**src/rtl/alu_op_sequencer.sv**
```systemverilog
// Request sequencer for a 3-phase (IDLE/EXEC/WB) ALU: buffers requests in a
// 4-deep FIFO, issues one op at a time in phase with the ALU, and returns results.
module alu_op_sequencer (
    input  logic       clk,
    input  logic       rst,
    input  logic       in_valid,
    output logic       in_ready,
    input  logic [3:0] in_a,
    input  logic [3:0] in_b,
    input  logic [1:0] in_op,
    output logic [3:0] alu_a,
    output logic [3:0] alu_b,
    output logic [1:0] alu_op,
    input  logic [3:0] alu_result,
    input  logic       alu_carry,
    input  logic       alu_zero,
    input  logic       alu_overflow,
    output logic       out_valid,
    input  logic       out_ready,
    output logic [3:0] out_result,
    output logic [2:0] out_flags,
    output logic [2:0] fifo_level,
    output logic       busy,
    output logic [7:0] done_cnt
);

    typedef enum logic {
        ST_IDLE,
        ST_WAIT
    } state_t;

    state_t      r_state;
    state_t      w_nextState;
    logic [1:0]  r_ph;
    logic [9:0]  r_fifoMem [0:3];
    logic [1:0]  r_wrPtr;
    logic [1:0]  r_rdPtr;
    logic [2:0]  r_level;
    logic [2:0]  r_age;
    logic [9:0]  r_operands;
    logic        r_outValid;
    logic [3:0]  r_outResult;
    logic [2:0]  r_outFlags;
    logic [7:0]  r_doneCnt;
    logic        w_push;
    logic        w_issue;
    logic        w_capture;

    assign in_ready   = (r_level < 3'd4);
    assign w_push     = in_valid && in_ready;
    assign fifo_level = r_level;
    assign busy       = (r_state == ST_WAIT);
    assign alu_a      = r_operands[3:0];
    assign alu_b      = r_operands[7:4];
    assign alu_op     = r_operands[9:8];
    assign out_valid  = r_outValid;
    assign out_result = r_outResult;
    assign out_flags  = r_outFlags;
    assign done_cnt   = r_doneCnt;

    always_ff @(posedge clk) begin
        if (rst) begin
            r_state <= ST_IDLE;
            r_ph    <= 2'd0;
        end else begin
            r_state <= w_nextState;
            r_ph    <= (r_ph == 2'd2) ? 2'd0 : r_ph + 2'd1;
        end
    end

    // Issue only at the end of WB so the op enters the ALU at its next IDLE.
    always_comb begin
        w_nextState = r_state;
        w_issue     = 1'b0;
        w_capture   = 1'b0;
        case (r_state)
            ST_IDLE: begin
                if ((r_ph == 2'd2) && (r_level != 3'd0)) begin
                    w_issue     = 1'b1;
                    w_nextState = ST_WAIT;
                end
            end
            ST_WAIT: begin
                if ((r_ph == 2'd0) && (r_age >= 3'd4) && (!r_outValid || out_ready)) begin
                    w_capture   = 1'b1;
                    w_nextState = ST_IDLE;
                end
            end
            default: w_nextState = ST_IDLE;
        endcase
    end

    always_ff @(posedge clk) begin
        if (w_push) begin
            r_fifoMem[r_wrPtr] <= {in_op, in_b, in_a};
        end
    end

    always_ff @(posedge clk) begin
        if (rst) begin
            r_wrPtr <= 2'd0;
            r_rdPtr <= 2'd0;
            r_level <= 3'd0;
        end else begin
            if (w_push) begin
                r_wrPtr <= r_wrPtr + 2'd1;
            end
            if (w_issue) begin
                r_rdPtr <= r_rdPtr + 2'd1;
            end
            case ({w_push, w_issue})
                2'b10:   r_level <= r_level + 3'd1;
                2'b01:   r_level <= r_level - 3'd1;
                default: r_level <= r_level;
            endcase
        end
    end

    // r_age counts cycles since issue, saturating once capture becomes legal.
    always_ff @(posedge clk) begin
        if (rst) begin
            r_operands <= 10'd0;
            r_age      <= 3'd0;
        end else if (w_issue) begin
            r_operands <= r_fifoMem[r_rdPtr];
            r_age      <= 3'd1;
        end else if ((r_state == ST_WAIT) && (r_age < 3'd4)) begin
            r_age <= r_age + 3'd1;
        end
    end

    always_ff @(posedge clk) begin
        if (rst) begin
            r_outValid  <= 1'b0;
            r_outResult <= 4'd0;
            r_outFlags  <= 3'd0;
            r_doneCnt   <= 8'd0;
        end else if (w_capture) begin
            r_outValid  <= 1'b1;
            r_outResult <= alu_result;
            r_outFlags  <= {alu_overflow, alu_carry, alu_zero};
            r_doneCnt   <= r_doneCnt + 8'd1;
        end else if (r_outValid && out_ready) begin
            r_outValid <= 1'b0;
        end
    end

endmodule

```
**config.mk**
```make
export PLATFORM = asap7
export DESIGN_NAME = alu_op_sequencer
export DESIGN_NICKNAME = d
export VERILOG_FILES = /design/src/rtl/alu_op_sequencer.sv
export SDC_FILE = /design/constraint.sdc
export NUM_CORES = 1
export LEC_CHECK = 0
export BUFFER_PORTS_ARGS = -buffer_cell BUFx4_ASAP7_75t_R
export CELL_PAD_IN_SITES_DETAIL_PLACEMENT = 0
export CELL_PAD_IN_SITES_GLOBAL_PLACEMENT = 2
export CORE_ASPECT_RATIO = 1.75
export CORE_UTILIZATION = 25
export CORNER = WC
export CTS_BUF_LIST = BUFx8_ASAP7_75t_R
export DETAILED_ROUTE_END_ITERATION = 6
export PLACE_DENSITY_LB_ADDON = 0.15
export SYNTH_ARGS = -nofsm -noshare
export SYNTH_HDL_FRONTEND = slang
export SYNTH_SLANG_ARGS = --single-unit
```
**constraint.sdc**
```tcl
# times in ps, capacitances in fF
create_clock -name clk -period 380 [get_ports clk]
set_input_delay 57 -clock clk [delete_from_list [all_inputs] [get_ports clk]]
set_output_delay 57 -clock clk [all_outputs]
set_load 5 [all_outputs]
```
==> results.yml, run 1 <==
clock_tree:
  clock_latency_ps: 77
  clockRootBuffer: "BUFx8"
  cts_tree: "built"
  cts_buffers: 9
  clk_path_buf_depth: 2
  path_clk_slew_ps: 25
  cts_sinks: 79
  htreeDepth: 3
  cts_hold_buffers: 0
global_route:
  grt_max_degree: 24
  grt_pass1_vias: 3251
  grt_overflow: 0
  grtUsageTotal: 0.0492
  grt_pass1_wl_um: 1660
setup_path:
  reg2reg_slack_ps: 25
  worstReg2RegStart: "fifo_level[2]"
  cp.arrival_ps: 308
  worst-r2r-cell-count: 5
  start_kind: "register"
  required_ps: 323
  cp_max_fo: 6
  worstSetupEndpointType: "primary output"
  critPathKind: "reg2out"
  regToRegEndpoint: "r_operands[6]"
sta:
  max_freq_mhz: 2740
  final.setup_skew_ps: 4.45
  worst_pin_slew_ps: 118
  min_period_ps: 365
  slew_headroom: 0.630
  rsz0062_at_grt: "false"
  finalHoldViolCount: 0
  finalSetupTns_ps: 0
  setup_violations: 0
  finalMaxSlewViolations: 0
  finalCritPeriodShare: 0.961
placement:
  hpwl_um: 791
  numPortBuffers: 51
  gp_congestion: 0.508
min_path:
  min_from: "rst"
  hold_path_depth: 2
  min_path_type: "in2reg"
  hold-path-endpoint: "busy"
synthesis:
  synthXorXnorAreaFrac: 0.0212
  yosys_register_bits: 79
  yosysWarnings: 1
  syn_area_per_cell_um2: 0.132
  syn-cell-area_um2: 52.9
  yosysSeqAreaShare: 0.435
  synth_nets: 421
  synth_fa_ha_area_frac: 0
  async_reset_ff_frac: 0
  synth_compound_area_frac: 0.214
  synth_cells: 400
  synth_comb_area_leader: "simple AND/OR/NAND/NOR gates"
  synth_ff_type: "DFFHQNx1"
  ys_types: 32
  synth-simple-area-share: 0.215
run:
  maxCapViolations: 0
drt:
  ant_nets: 0
  dr.pass1.iters: 2
  wl_per_cell_um: 1.77
  via_per_inst: 5.50
  drc: 0
  drtIter0Drc: 45
  vias: 3274
  routed_wirelength_um: 1050
floorplan:
  start_util: 0.252
  core_um2: 210
  die_y_um: 21.3
  die-width_um: 13
  io_pins: 52
  rows: 71
  die_area_um2: 276
power:
  vdd_drop_max_mv: 2.45
  power.density_mw_per_mm2: 8970
  p_leak_nw: 818
final_layout:
  syn2layout_area_growth_pct: 18.3
  fillers: 1032
  diodes: 0
  drive_gt1_frac: 0.382
  final_core_utilization: 0.298
  final_nets: 469
status:
  outcome: "complete, no violations"
-- layer usage --
layer / global-route usage / up-vias / wire (um)
M6: 0 / 0 / 0
M5: 0.0217 / 0 / 37
M4: 0.0158 / 34 / 56
M2: 0.100 / 1721 / 415
M7: 0 / - / 0
M1: - / 1405 / -
M3: 0.102 / 114 / 542
-- worst max-delay path: stages, from the launching register on --
cell,delay [ps]
DFFHQNx1,97
BUFx2,54
INVx1,26
BUFx4,52
-- area by class of cell --
type | instances | area [um^2] | area share
Tap cell | 142 | 4.14 | 0.0661
Timing Repair Buffer | 72 | 6.98 | 0.112
Sequential cell | 79 | 23.0 | 0.368
Multi-Input combinational cell | 234 | 23.9 | 0.381
Clock inverter | 5 | 0.379 | 0.00605
Clock buffer | 11 | 1.92 | 0.0307
Inverter | 52 | 2.29 | 0.0366
-- timing repair --
| action | 4_1_cts | 5_1_grt |
|---|---|---|
| resized for setup | 0 | 0 |
| endpoints found under the setup margin | 1 | 0 |
| setup buffers | 2 | 0 |
-- registers in the layout, indices dropped and copies added (netlist names) --
signal and count:
r_fifoMem 40, r_operands 10, done_cnt 8, out_result 4, fifo_level 3, out_flags 3, r_age 3, r_ph 2
r_rdPtr 2, r_wrPtr 2, busy 1, out_valid 1
-- worst max path at each step --
stage	startpoint	end	slack, ps	cells past startpoint
final	fifo_level[1]	fifo_level[1]	15	3
after global routing	fifo_level[1]	fifo_level[1]	2	3
after CTS	fifo_level[1]	fifo_level[1]	11	3
after detailed placement	fifo_level[2]	r_operands[6]	5	4
after global placement	fifo_level[2]	r_operands[7]	9	4
after floorplan	fifo_level[2]	r_operands[4]	3	6
-- synth_stat cells (2+ instances only) --
master / n / share of area
AO32x1: 7 / 0.015
OA21x2: 19 / 0.037
AOI211x1: 2 / 0.0066
NAND2x1: 40 / 0.066
AND2x2: 11 / 0.018
BUFx6f: 11 / 0.030
NAND3x2: 2 / 0.011
AO22x2: 7 / 0.019
OA211x2: 28 / 0.062
BUFx2: 11 / 0.015
INVx1: 51 / 0.042
AND4x1: 5 / 0.0096
OR3x1: 8 / 0.013
NOR2x1: 35 / 0.058
XNOR2x2: 6 / 0.018
AOI21x1: 4 / 0.0088
OR2x2: 7 / 0.012
BUFx3: 10 / 0.017
BUFx4f: 2 / 0.0044
AND3x1: 9 / 0.015
DFFHQNx1: 79 / 0.44
AO21x1: 36 / 0.059
-- report_power, final --
| group | switching [mW] | internal, mW | leakage, nW | total [mW] |
|---|---|---|---|---|
| clock | 0.0718 | 0.0809 | 42.0 | 0.153 |
| combinational | 0.0471 | 0.0684 | 552 | 0.116 |
| sequential | 0.0293 | 0.263 | 224 | 0.293 |
-- cell usage in the layout, fill, tap and decap left out, types with 8 or more instances in the layout --
master	netlist	layout
AND2x2	11	11
AND3x1	9	8
AO21x1	36	36
BUFx2	11	12
BUFx4	0	51
BUFx8	0	11
DFFHQNx1	79	79
INVx1	51	51
NAND2x1	40	40
NOR2x1	35	35
OA211x2	28	28
OA21x2	19	19
OR3x1	8	8
-- logic make-up (layout without fill, tap and decap cells) --
group | count (synthesis) | after routing
AOI/OAI and AO/OA | 105 | 105
and+or+nand+nor | 122 | 122
DFF | 79 | 79
xor gates and xnor gates | 7 | 7
buffers and inverters | 87 | 140
-- metrics by stage --
stage / worst slack (ps) / hold slack (ps) / area (um^2) / power [mW] / std cells
6_report: 14.8 / 17.3 / 62.6 / 0.562 / 595
5_1_grt: 2.19 / 15.0 / 62.6 / 0.583 / 595
4_1_cts: 10.6 / 14.3 / 62.6 / 0.568 / 595
3_5_place_dp: 5.47 / 78.6 / 60.1 / 0.416 / 577
3_3_place_gp: 8.92 / 78.8 / 60.1 / 0.416 / 577
2_1_floorplan: 2.61 / 69.7 / 53.0 / 0.399 / 400
Note: power is estimated with default switching activity, not from simulation.
==> run 2, diff against run 1 <==
- REMOVE_ABC_BUFFERS: unset -> 1
==> run 2 against run 1 <==
Net effect:
- via count up 1.6%
- register-to-register slack about the same
- largest power group unchanged
- clock skew up 0.78 ps
- core utilization about the same
- cell count up 0.17%
- die area unchanged
==> results.yml, run 2 (same netlist as run 1, synthesis figures left out) <==
drt:
  ant_nets: 0
  drc: 0
  top_layer_used: "M5"
  drt-m2-wl_um: 405
  wl_m3_um: 620
  drtIter0Drc: 83
  routed_wirelength_um: 1120
  dr.pass1.iters: 2
  vias: 3327
  via_per_inst: 5.58
  wl_per_cell_um: 1.88
  wl_m4_um: 64
power:
  p_leak_nw: 819
  vdd_drop_max_mv: 2.32
  total_power_mw: 0.561
  power.density_mw_per_mm2: 8960
sta:
  rsz0062_at_grt: "false"
  finalSetupTns_ps: 0
  max_freq_mhz: 2760
  layout_setup_ws_ps: 18.0
  slew_headroom: 0.629
  finalHoldViolCount: 0
  finalMaxSlewViolations: 0
  worst_pin_slew_ps: 119
  min_period_ps: 362
  final.setup_skew_ps: 5.23
  setup_violations: 0
  finalCritPeriodShare: 0.953
status:
  outcome: "complete, no violations"
clock_tree:
  cts_sinks: 79
  cts_buffers: 9
  path_clk_slew_ps: 26
  clockRootBuffer: "BUFx8"
  clk_path_buf_depth: 2
  cts_tree: "built"
  cts_hold_buffers: 0
  htreeDepth: 3
  clock_latency_ps: 78
final_layout:
  layout_common_cells: "DFFHQNx1, INVx1, BUFx4"
  largest_register_ffs: 40
  syn2layout_area_growth_pct: 18.3
  final_nets: 471
  fillers: 995
  post-route-cell-area_um2: 62.6
  multi_input_area_um2: 23.9
  final_core_utilization: 0.298
  drive_gt1_frac: 0.383
  final_common_cell: "DFFHQNx1"
  regArea_um2: 23.1
  diodes: 0
  top_register: "r_fifoMem"
placement:
  numPortBuffers: 51
  gp_congestion: 0.511
  post-place-ws_ps: -6.89
  hpwl_um: 807
  placed_area_um2: 60.3
setup_path:
  cp_slowest_stage_delay_ps: 99
  required_ps: 323
  start_kind: "register"
  cp.arrival_ps: 305
  critPathKind: "reg2out"
  worstSetupEndpointType: "primary output"
  crit_slowest_cell: "DFFHQNx1"
  cp_max_fo: 6
  path_cells: "BUFx2, INVx2, BUFx4"
floorplan:
  die_y_um: 21.3
  start_util: 0.252
  rows: 71
  core_um2: 210
  io_pins: 52
  die-width_um: 13
  die_area_um2: 276
global_route:
  grt_overflow: 0
  grt_pass1_vias: 3161
  grt_pass1_wl_um: 1690
  grtUsageTotal: 0.0508
  grt_max_degree: 23
run:
  maxCapViolations: 0
min_path:
  min_path_type: "in2reg"
## run 2: cell count changes in the layout (fill, tap and decap cells not counted), sizes merged
cell,before,now
BUF,83,85
INV,57,56
## run 2: final cells by class
class,count,share of cell area
Timing Repair Buffer,74,0.113
Clock buffer,11,0.0307
Multi-Input combinational cell,234,0.381
Sequential cell,79,0.368
Inverter,52,0.0366
Tap cell,142,0.0661
Clock inverter,4,0.00419
## run 2: per-layer routing
| metal | track usage | vias to the layer above |
|---|---|---|
| M5 | 0.0188 | 0 |
| M2 | 0.0961 | 1778 |
| M1 | - | 1408 |
| M3 | 0.114 | 113 |
| M7 | 0 | - |
| M6 | 0 | 0 |
| M4 | 0.0164 | 28 |
## run 2: final timing paths
| check | from | end | slack (ps) | cells past startpoint |
|---|---|---|---|---|
| worst min register to register | done_cnt[6] | done_cnt[6] | 77 | 1 |
| worst max register to register | fifo_level[2] | r_fifoMem[1][4] | 26 | 5 |
| worst max-delay path | fifo_level[0] | fifo_level[0] | 18 | 3 |
| worst min-delay path | rst | busy | 17 | 2 |
## run 2: stage by stage
step | hold slack, ps | instances
floorplan | 48.3 | 365
global placement | 78.9 | 580
detailed placement | 78.2 | 580
CTS | 16.6 | 595
global route | 15.8 | 596
finish | 16.5 | 596
## run 2: what timing repair did
| item | CTS | global route |
|---|---|---|
| gates resized for setup | 1 | 1 |
| setup buffers | 0 | 1 |
| hold endpoints to repair | 0 | 0 |
| endpoints found under the setup margin | 8 | 9 |
| pin swaps | 0 | 0 |
## run 2: worst max-delay path: cells and delay by family (launching register included)
kind | cells | cell delay, ps
buffers and inverters | 3 | 128
flip-flops | 1 | 99
## run 2: power breakdown
part | internal, mW | switching (mW)
Clock | 0.0794 | 0.0711
Combinational | 0.0689 | 0.0487
Sequential | 0.263 | 0.0292
==> run 3, diff against run 2 <==
--- a/constraint.sdc
+++ b/constraint.sdc
@@ -4,2 +4,2 @@
 set_output_delay 57 -clock clk [all_outputs]
-set_load 5 [all_outputs]
+set_load 2 [all_outputs]
==> run 3 against run 2 <==
Net effect:
- sequential power about the same
- clock power about the same
- cell area down 0.14%
- core utilization about the same
- non-clock buffer count down 1
- global-route usage unchanged
- largest cell class unchanged
- hold slack better by 1.1 ps
- cell count down 0.17%
- die area unchanged
- clock-buffer cell count unchanged
- clock skew about the same
- register-to-register slack worse by 4 ps
==> results.yml, run 3 (same netlist as run 1, synthesis figures left out) <==
status:
  outcome: "complete, no violations"
sta:
  whs_ps: 17.7
  finalCritPeriodShare: 0.958
  min_period_ps: 364
  max_freq_mhz: 2750
  finalSetupTns_ps: 0
  finalMaxSlewViolations: 0
  finalHoldViolCount: 0
  worst_pin_slew_ps: 119
  final.setup_skew_ps: 5.20
  slew_headroom: 0.629
  setup_violations: 0
  rsz0062_at_grt: "false"
floorplan:
  core_um2: 210
  io_pins: 52
  die_y_um: 21.3
  die_area_um2: 276
  start_util: 0.252
  die-width_um: 13
  rows: 71
placement:
  hpwl_um: 807
  gp_congestion: 0.511
  dp.cells: 580
  numPortBuffers: 51
power:
  p_leak_nw: 817
  power.density_mw_per_mm2: 8930
  vdd_drop_max_mv: 2.32
drt:
  wl_per_cell_um: 1.88
  drt-m2-wl_um: 406
  wl_m4_um: 64
  drtIter0Drc: 88
  via_per_inst: 5.59
  dr.pass1.iters: 3
  wl_m3_um: 615
  drc: 0
  ant_nets: 0
  vias: 3324
  routed_wirelength_um: 1120
clock_tree:
  clk_path_buf_depth: 2
  htreeDepth: 3
  cts_buffers: 9
  cts_hold_buffers: 0
  cts_tree: "built"
  clockRootBuffer: "BUFx8"
  clock_latency_ps: 78
  cts_sinks: 79
  path_clk_slew_ps: 25
final_layout:
  multi_input_area_um2: 23.9
  final_nets: 470
  final_common_cell: "DFFHQNx1"
  fillers: 994
  regArea_um2: 23.1
  layout_common_cells: "DFFHQNx1, INVx1, BUFx4"
  diodes: 0
  syn2layout_area_growth_pct: 18.1
  fin_cells: 595
  top_register: "r_fifoMem"
  largest_register_ffs: 40
  drive_gt1_frac: 0.382
setup_path:
  path_cells: "BUFx2, INVx1, BUFx4"
  critPathKind: "reg2out"
  start_kind: "register"
  required_ps: 323
  cp_slowest_stage_delay_ps: 99
  cp.arrival_ps: 307
  worstSetupEndpointType: "primary output"
  crit_slowest_cell: "DFFHQNx1"
  cp_max_fo: 6
global_route:
  grt_overflow: 0
  grtUsageTotal: 0.0508
  grt_pass1_vias: 3161
  grt_pass1_wl_um: 1690
  grt_max_degree: 23
run:
  maxCapViolations: 0
min_path:
  min_path_type: "in2reg"
run 3: metal layers:
metal  track usage  vias to the layer above  share of wire
M2          0.0961                     1778           0.36
M3           0.114                      112           0.55
M7               0                        -              0
M5          0.0188                        0          0.029
M1               -                     1406              -
M4          0.0164                       28          0.057
M6               0                        0              0
run 3: what timing repair did:
item                       4_1_cts  5_1_grt
hold endpoints to repair         0        0
setup endpoints to repair        8        8
resized for setup                1        1
setup buffers                    0        0
run 3: worst max-delay path: cells and delay by family (launching register included):
kind | cells | cell delay (ps)
buffers and inverters | 3 | 130
DFF | 1 | 99
run 3: power breakdown:
group | internal (mW) | leakage (nW) | total (mW) | switching, mW
Combinational | 0.0685 | 553 | 0.115 | 0.0462
Sequential | 0.263 | 224 | 0.293 | 0.0294
Clock | 0.0794 | 39.8 | 0.150 | 0.0708
run 3: path summary, 6_finish.rpt:
path / start / to / slack [ps] / cells past startpoint
setup / recovery: fifo_level[1] / fifo_level[1] / 16 / 3
hold / removal: rst / busy / 18 / 2
setup reg to reg: fifo_level[2] / r_fifoMem[0][4] / 23 / 5
hold reg to reg: done_cnt[6] / done_cnt[6] / 77 / 1
run 3: layout make-up:
cell class                 instances  area share
multi-input combinational        234       0.381
timing repair buffer              73       0.112
clock buffer                      11      0.0308
clock inverter                     4     0.00420
tap                              142      0.0662
sequential                        79       0.369
inverter                          52      0.0366
run 3: through the flow:
| step | cell area, um^2 | utilization | setup WS [ps] | total power [mW] |
|---|---|---|---|---|
| finish | 62.5 | 0.298 | 15.8 | 0.558 |
| global route | 62.5 | 0.298 | 0.120 | 0.578 |
| CTS | 62.5 | 0.298 | 1.19 | 0.563 |
| detailed placement | 60.3 | 0.287 | -6.89 | 0.416 |
| global placement | 60.3 | 0.287 | -0.136 | 0.415 |
| floorplan | 49.2 | - | -108 | 0.391 |
